**config.mk**
```make
export PLATFORM = ihp-sg13g2
export DESIGN_NAME = dcache_mshr_ctrl
export DESIGN_NICKNAME = d
export VERILOG_FILES = /design/src/rtl/memory_pkg.sv /design/src/rtl/dcache_mshr_ctrl.sv
export SDC_FILE = /design/constraint.sdc
export NUM_CORES = 1
export LEC_CHECK = 0
export ABC_AREA = 1
export BUFFER_PORTS_ARGS = -buffer_cell sg13g2_buf_4
export CAP_MARGIN = 30
export CORE_ASPECT_RATIO = 1.5
export CORE_MARGIN = 18
export CORE_UTILIZATION = 29
export DETAILED_ROUTE_END_ITERATION = 12
export SYNTH_ARGS = -nofsm -noshare
export SYNTH_HDL_FRONTEND = slang
export SYNTH_SLANG_ARGS = --single-unit
export TNS_END_PERCENT = 5
```
**constraint.sdc**
```tcl
create_clock -name clk_i -period 1.35 [get_ports clk_i]
set_input_delay 0.135 -clock clk_i [delete_from_list [all_inputs] [get_ports clk_i]]
set_output_delay 0.135 -clock clk_i [all_outputs]
set_load 0.05 [all_outputs]
```
**src/rtl/memory_pkg.sv**
```systemverilog
// Shared memory-subsystem types for the L1 D-cache and its MSHR controller.
package memory_pkg;

    localparam int LINE_ADDR_W      = 26;
    localparam int L1C_MSHR_ENTRIES = 4;

    typedef logic [LINE_ADDR_W-1:0]                  line_addr_t;
    typedef logic [$clog2(L1C_MSHR_ENTRIES+1)-1:0]   mshr_pending_req_t;

    typedef enum logic [1:0] {
        RUN   = 2'd0,
        DRAIN = 2'd1,
        CLEAR = 2'd2
    } mshr_ctrl_state_e;

endpackage

```
**src/rtl/dcache_mshr_ctrl.sv**
```systemverilog
// L1 D-cache MSHR sequencer: merges/allocates misses, issues L2C line requests,
// retires answers and runs the drain-then-clear flush sequence.
module dcache_mshr_ctrl
    import memory_pkg::*;
#(
    parameter int MAX_OUTSTANDING = L1C_MSHR_ENTRIES
) (
    input  logic              clk_i,
    input  logic              rst_ni,

    input  logic              miss_valid_i,
    input  line_addr_t        miss_line_addr_i,
    output logic              miss_ready_o,

    input  logic              flush_i,
    output logic              flush_done_o,
    output logic              err_o,

    output line_addr_t        mshr_line_addr_o,
    output logic              mshr_clr_all_o,
    output logic              mshr_add_line_addr_o,
    output logic              mshr_put_wait_o,
    output logic              mshr_clr_hit_line_o,
    input  logic              mshr_hit_i,
    input  logic              mshr_req_available_i,
    input  logic              mshr_full_i,
    input  mshr_pending_req_t mshr_pending_req_i,
    input  line_addr_t        mshr_l2c_line_addr_i,

    output logic              l2c_req_valid_o,
    input  logic              l2c_req_ready_i,
    output line_addr_t        l2c_req_line_addr_o,

    input  logic              l2c_ans_valid_i,
    input  line_addr_t        l2c_ans_line_addr_i,
    output logic              l2c_ans_ready_o
);

    localparam mshr_pending_req_t MAX_PEND = mshr_pending_req_t'(MAX_OUTSTANDING);

    mshr_ctrl_state_e r_state;
    mshr_ctrl_state_e w_state_nxt;
    logic             r_req_valid;
    line_addr_t       r_req_line_addr;
    logic             r_err;

    logic w_ans_hs;
    logic w_miss_eval;
    logic w_add;
    logic w_clr_hit;
    logic w_issue;

    // The single compare port serves the answer when one is present, the miss otherwise.
    assign mshr_line_addr_o = l2c_ans_valid_i ? l2c_ans_line_addr_i : miss_line_addr_i;

    assign l2c_ans_ready_o = (r_state != CLEAR);
    assign w_ans_hs        = l2c_ans_valid_i && l2c_ans_ready_o;
    assign w_clr_hit       = w_ans_hs && mshr_hit_i;

    // Misses only see the compare port when no answer is using it.
    assign w_miss_eval  = (r_state == RUN) && !flush_i && !l2c_ans_valid_i;
    assign miss_ready_o = w_miss_eval && (mshr_hit_i || !mshr_full_i);
    assign w_add        = w_miss_eval && miss_valid_i && !mshr_hit_i && !mshr_full_i;

    assign w_issue = (r_state == RUN) && !flush_i && mshr_req_available_i
                   && (mshr_pending_req_i < MAX_PEND)
                   && (!r_req_valid || l2c_req_ready_i)
                   && !w_add && !w_clr_hit;

    assign mshr_clr_all_o       = (r_state == CLEAR);
    assign mshr_add_line_addr_o = w_add;
    assign mshr_put_wait_o      = w_issue;
    assign mshr_clr_hit_line_o  = w_clr_hit;

    assign flush_done_o        = (r_state == CLEAR);
    assign err_o               = r_err;
    assign l2c_req_valid_o     = r_req_valid;
    assign l2c_req_line_addr_o = r_req_line_addr;

    always_comb begin
        // NOTE: default first so every path assigns w_state_nxt and no latch is inferred.
        w_state_nxt = r_state;
        case (r_state)
            RUN:   if (flush_i) w_state_nxt = DRAIN;
            DRAIN: if ((mshr_pending_req_i == '0) && !r_req_valid && !l2c_ans_valid_i)
                       w_state_nxt = CLEAR;
            CLEAR: w_state_nxt = RUN;
            default: w_state_nxt = RUN;
        endcase
    end

    always_ff @(posedge clk_i or negedge rst_ni) begin
        if (!rst_ni) begin
            // NOTE: non-blocking assignments for all sequential state to avoid ordering races.
            r_state         <= RUN;
            r_req_valid     <= 1'b0;
            r_req_line_addr <= '0;
            r_err           <= 1'b0;
        end else begin
            r_state <= w_state_nxt;
            if (w_issue) begin
                r_req_valid     <= 1'b1;
                r_req_line_addr <= mshr_l2c_line_addr_i;
            end else if (l2c_req_ready_i) begin
                r_req_valid <= 1'b0;
            end
            if (w_ans_hs && !mshr_hit_i) r_err <= 1'b1;
        end
    end

endmodule

```
### Yosys cells after proc, flatten, opt, wreduce, memory -nomap -nowiden

Index checks and enable logic that the tools add are counted.

* flip-flop bits (word level): 30
* logic and storage cells: 45
* output and inout port bits: 61

* equality and inequality tests: 5
* reductions and logical operators: 29
* magnitude comparators: 1
* mux-type cells: 6

Operators with widths (count)
* $mux 26: 1
* $logic_and 1x1->1: 16
* $logic_not 1->1: 7
* $ne 2x2->1 const B: 3
* $mux 2: 2
* $pmux 2 s2: 1
* $logic_not 3->1: 1
* $lt 3x3->1 const B: 1
* $eq 2x1->1 const B: 1
* $eq 2x2->1 const B: 1
* $logic_not 2->1: 1
* $logic_or 1x1->1: 2
* $mux 1: 2
* $reduce_and 2->1: 1
* $reduce_bool 2->1: 1

### Longest topological paths before layout

* depth after elaboration: 10
* mapped depth: 9
* depth with buffers taken out: 8

### Worst setup path after synthesis

Ideal clock, no wire load.

* path kind: flip-flop to output port
* start: register r_state[1]
* end: output port mshr_put_wait_o
* data required time: 1215 ps
* path buffers: 1
* cell stages (with the launch flop): 8
* arrival: 1280 ps
* path slack: -65 ps
* cells stage by stage: dfrbpq_1 > inv_1 > nor2_2 > nor3_2 > nor2_2 > nand2_2 > buf_2 > inv_1

RTL lines
* from (decl): line dcache_mshr_ctrl.sv:41 `mshr_ctrl_state_e r_state;`
* from (signal assigned): line dcache_mshr_ctrl.sv:100 `r_state <= w_state_nxt;`
* $ne 2x2->1: line dcache_mshr_ctrl.sv:56 `assign l2c_ans_ready_o = (r_state != CLEAR);`
* $logic_and 1x1->1: line dcache_mshr_ctrl.sv:57 `assign w_ans_hs = l2c_ans_valid_i && l2c_ans_ready_o;`
* $logic_and 1x1->1: line dcache_mshr_ctrl.sv:58 `assign w_clr_hit = w_ans_hs && mshr_hit_i;`
* named net mshr_clr_hit_line_o: line dcache_mshr_ctrl.sv:23 `output logic mshr_clr_hit_line_o,`
* $logic_not 1->1: line dcache_mshr_ctrl.sv:68 `&& !w_add && !w_clr_hit;`
* $logic_and 1x1->1: line dcache_mshr_ctrl.sv:68
* to (decl): line dcache_mshr_ctrl.sv:22 `output logic mshr_put_wait_o,`

The timed path passes the listed nets, and every way through them passes these cells.

### Worst setup path in the final report

* start: register r_state[0]
* end: output port mshr_add_line_addr_o

* longest elaborated chain between the ends: 6

Ends and longest elaborated chain
* $logic_not 2->1: line dcache_mshr_ctrl.sv:61 `assign w_miss_eval = (r_state == RUN) && !flush_i && !l2c_ans_valid_i;`
* $logic_and 1x1->1 (2 in a row): line dcache_mshr_ctrl.sv:61
* $logic_and 1x1->1 (3 in a row): line dcache_mshr_ctrl.sv:63 `assign w_add = w_miss_eval && miss_valid_i && !mshr_hit_i && !mshr_full_i;`
* to (decl): line dcache_mshr_ctrl.sv:21 `output logic mshr_add_line_addr_o,`

No other way between the ends.

==> impl_metrics.tcl <==
set metrics [dict create \
    status "finished clean" \
    drtIter0Drc 77 \
    worstSkewPairLatency_ns 0.21 \
    maxSlewHeadroom 0.910 \
    wl_metal2_mm 4.73 \
    crit_type "flop to primary output" \
    antenna_found_initial 0 \
    routabilityCongestion 0.607 \
    drv_fanout 0 \
    hp-class "primary input to flop" \
    cts_made_buffers 9 \
    synth_cell_types 16 \
    grt_pass1_wl_mm 14.1 \
    dp_slack_ns 0.126 \
    powerDensity_nw_per_um2 784 \
    die_x_um 118 \
    start_util 0.297 \
    n_antenna_cell 0 \
    tap_cells 0 \
    netlist_area_sq_um 2910 \
    slew_violations 0 \
    crit_required_ns 1.22 \
    clockBufferDepth 2 \
    cts_max_level 3 \
    drtAntennaViolNets 0 \
    io_pins 151 \
    cap_violations 0 \
    layout-drive-gt1-share 0.484 \
    metal3_length_mm 4.88 \
    postCtsHoldBufs 0 \
    cts_tree "done" \
    synthToLayoutAreaGrowth_pct 81.7 \
    endpoint_kind "primary output" \
    first_pass_iters 4 \
    avgViaCountPerCell 4.90 \
    cts.sinks 30 \
    grt_pass1_vias 1867 \
    ir_drop_v 0.00605 \
    yosysSeqAreaShare 0.505 \
    critPathMaxFanout 7 \
    rsz0062_at_grt "yes" \
    final-hold-violation-count 0 \
    finalWorstSetupSlack_ns 0.0551 \
    core.rowCount 32 \
    syn_avg_cell_area_sq_um 16.5 \
    grt_overflow 0 \
    clk_pin_slew_ns 0.04 \
    finalWirelength_mm 9.67 \
    post-route-period-util 0.959 \
    hpwl_mm 8.68 \
    post_dp_cell_area_sq_um 5130 \
    ys_seq_elements 30 \
    die_area_sq_um 18700 \
    cts_root_buf "buf_4" \
    wl_per_cell_um 27.9 \
    vias 1700 \
    dr_wl_metal4_um 59 \
    synth_warnings 1 \
    die_height_um 159 \
    finalCoreUtilization 0.539 \
    synth_cells 177 \
    fin_nets 437 \
    hold-worst-slack_ns 0.0896 \
    postSynthNetCount 267 \
    period_needed_ns 1.29 \
    stdcell_area_sq_um 5290 \
    grt_use_total 0.0723 \
    regToRegSetupSlack_ns 0.18 \
    arrival_ns 1.16 \
    io_buffers 150 \
    core-area_sq_um 9810 \
    start_kind "flop" \
    grt_max_degree 9 \
    finClkSkew_ns 0.00211 \
    max_freq_ghz 0.772 \
    p_leak_nw 330 \
    drc 0 \
    tightest_slew_ns 0.225 \
    finalSetupViolations 0 \
]
==> cells in the final DEF, fill, tap and decap left out, drive strengths merged <==
master,n
mux2,26
buf,179
inv,12
nor3,5
nor2,4
nand2,57
a21oi,1
nand2b,2
dfrbpq,30
nand3,31
==> layout make-up <==
class / count / area [sq um]
Multi-Input combinational cell: 126 / 1290
Sequential cell: 30 / 1470
Clock buffer: 9 / 131
Timing Repair Buffer: 170 / 2330
Fill cell: 568 / 4520
Inverter: 10 / 61.7
Clock inverter: 2 / 10.9
==> registers in the layout, summed over array words and instances (netlist names) <==
name                 flops
l2c_req_valid_o          1
l2c_req_line_addr_o     26
r_state                  2
err_o                    1
==> metal layers <==
metal   track usage  vias to the layer above  share of wire
Metal2        0.175                      732           0.49
Metal5            0                        -              0
Metal3        0.120                       19           0.50
Metal1            -                      949              -
Metal4            0                        0         0.0061
==> repair_timing <==
item / in CTS / in global routing
setup buffers: 1 / 1
resized for setup: 2 / 0
endpoints found under the hold margin: 0 / 0
pin swaps: 1 / 1
endpoints found under the setup margin: 2 / 4
==> stage by stage <==
step / setup TNS, ns / std cells / power [W]
detailed placement: 0 / 334 / 0.00375
global placement: 0 / 334 / 0.00373
floorplan: 0 / 177 / 0.00291
finish: 0 / 347 / 0.00415
global route: -0.0513 / 347 / 0.00435
CTS: 0 / 346 / 0.00421
==> Yosys cell counts <==
| master | n | area (sq um) |
|---|---|---|
| buf_4 | 1 | 14.5 |
| nor3_1 | 3 | 27.2 |
| nor2_2 | 2 | 21.8 |
| mux2_1 | 26 | 472 |
| nor3_2 | 2 | 32.7 |
| a21oi_1 | 1 | 9.07 |
| nand2b_1 | 2 | 18.1 |
| nand3_1 | 31 | 281 |
| nor2_1 | 2 | 14.5 |
| inv_1 | 9 | 49.0 |
| dfrbpq_1 | 30 | 1470 |
| inv_2 | 1 | 7.26 |
| buf_1 | 7 | 50.8 |
| nand2_1 | 56 | 406 |
| nand2_2 | 1 | 10.9 |
| buf_2 | 3 | 27.2 |
==> worst paths after layout <==
check,start,end,cells past startpoint
setup / recovery,r_state[0],mshr_add_line_addr_o,6
hold / removal,mshr_l2c_line_addr_i[3],l2c_req_line_addr_o[3],3
setup reg to reg,r_state[1],l2c_req_line_addr_o[19],8
hold reg to reg,err_o,err_o,1
max in group asynchronous,rst_ni,l2c_req_line_addr_o[11],2
min in group asynchronous,rst_ni,l2c_req_line_addr_o[25],1
==> cell families (layout without fill, tap and decap cells) <==
group	Yosys count	in the layout	synth area share
AND/OR/NAND/NOR	99	99	0.279
flip-flops	30	30	0.505
multiplexers	26	26	0.162
buffers and inverters	21	191	0.0511
AO/OA/AOI/OAI	1	1	0.00312
==> worst max-delay path, cell delays in order, from the launching register on <==
cell	delay, ns
dfrbpq_1	0.21
nor3_2	0.14
nand3_1	0.16
buf_2	0.15
buf_1	0.12
inv_1	0.04
buf_4	0.12
==> power breakdown <==
group	internal, W	switching (W)
clock network	0.000247	0.000202
registers	0.00176	0.000157
logic	0.000708	0.00107
total	0.00272	0.00143
Note: power is estimated with default switching activity, not from simulation.
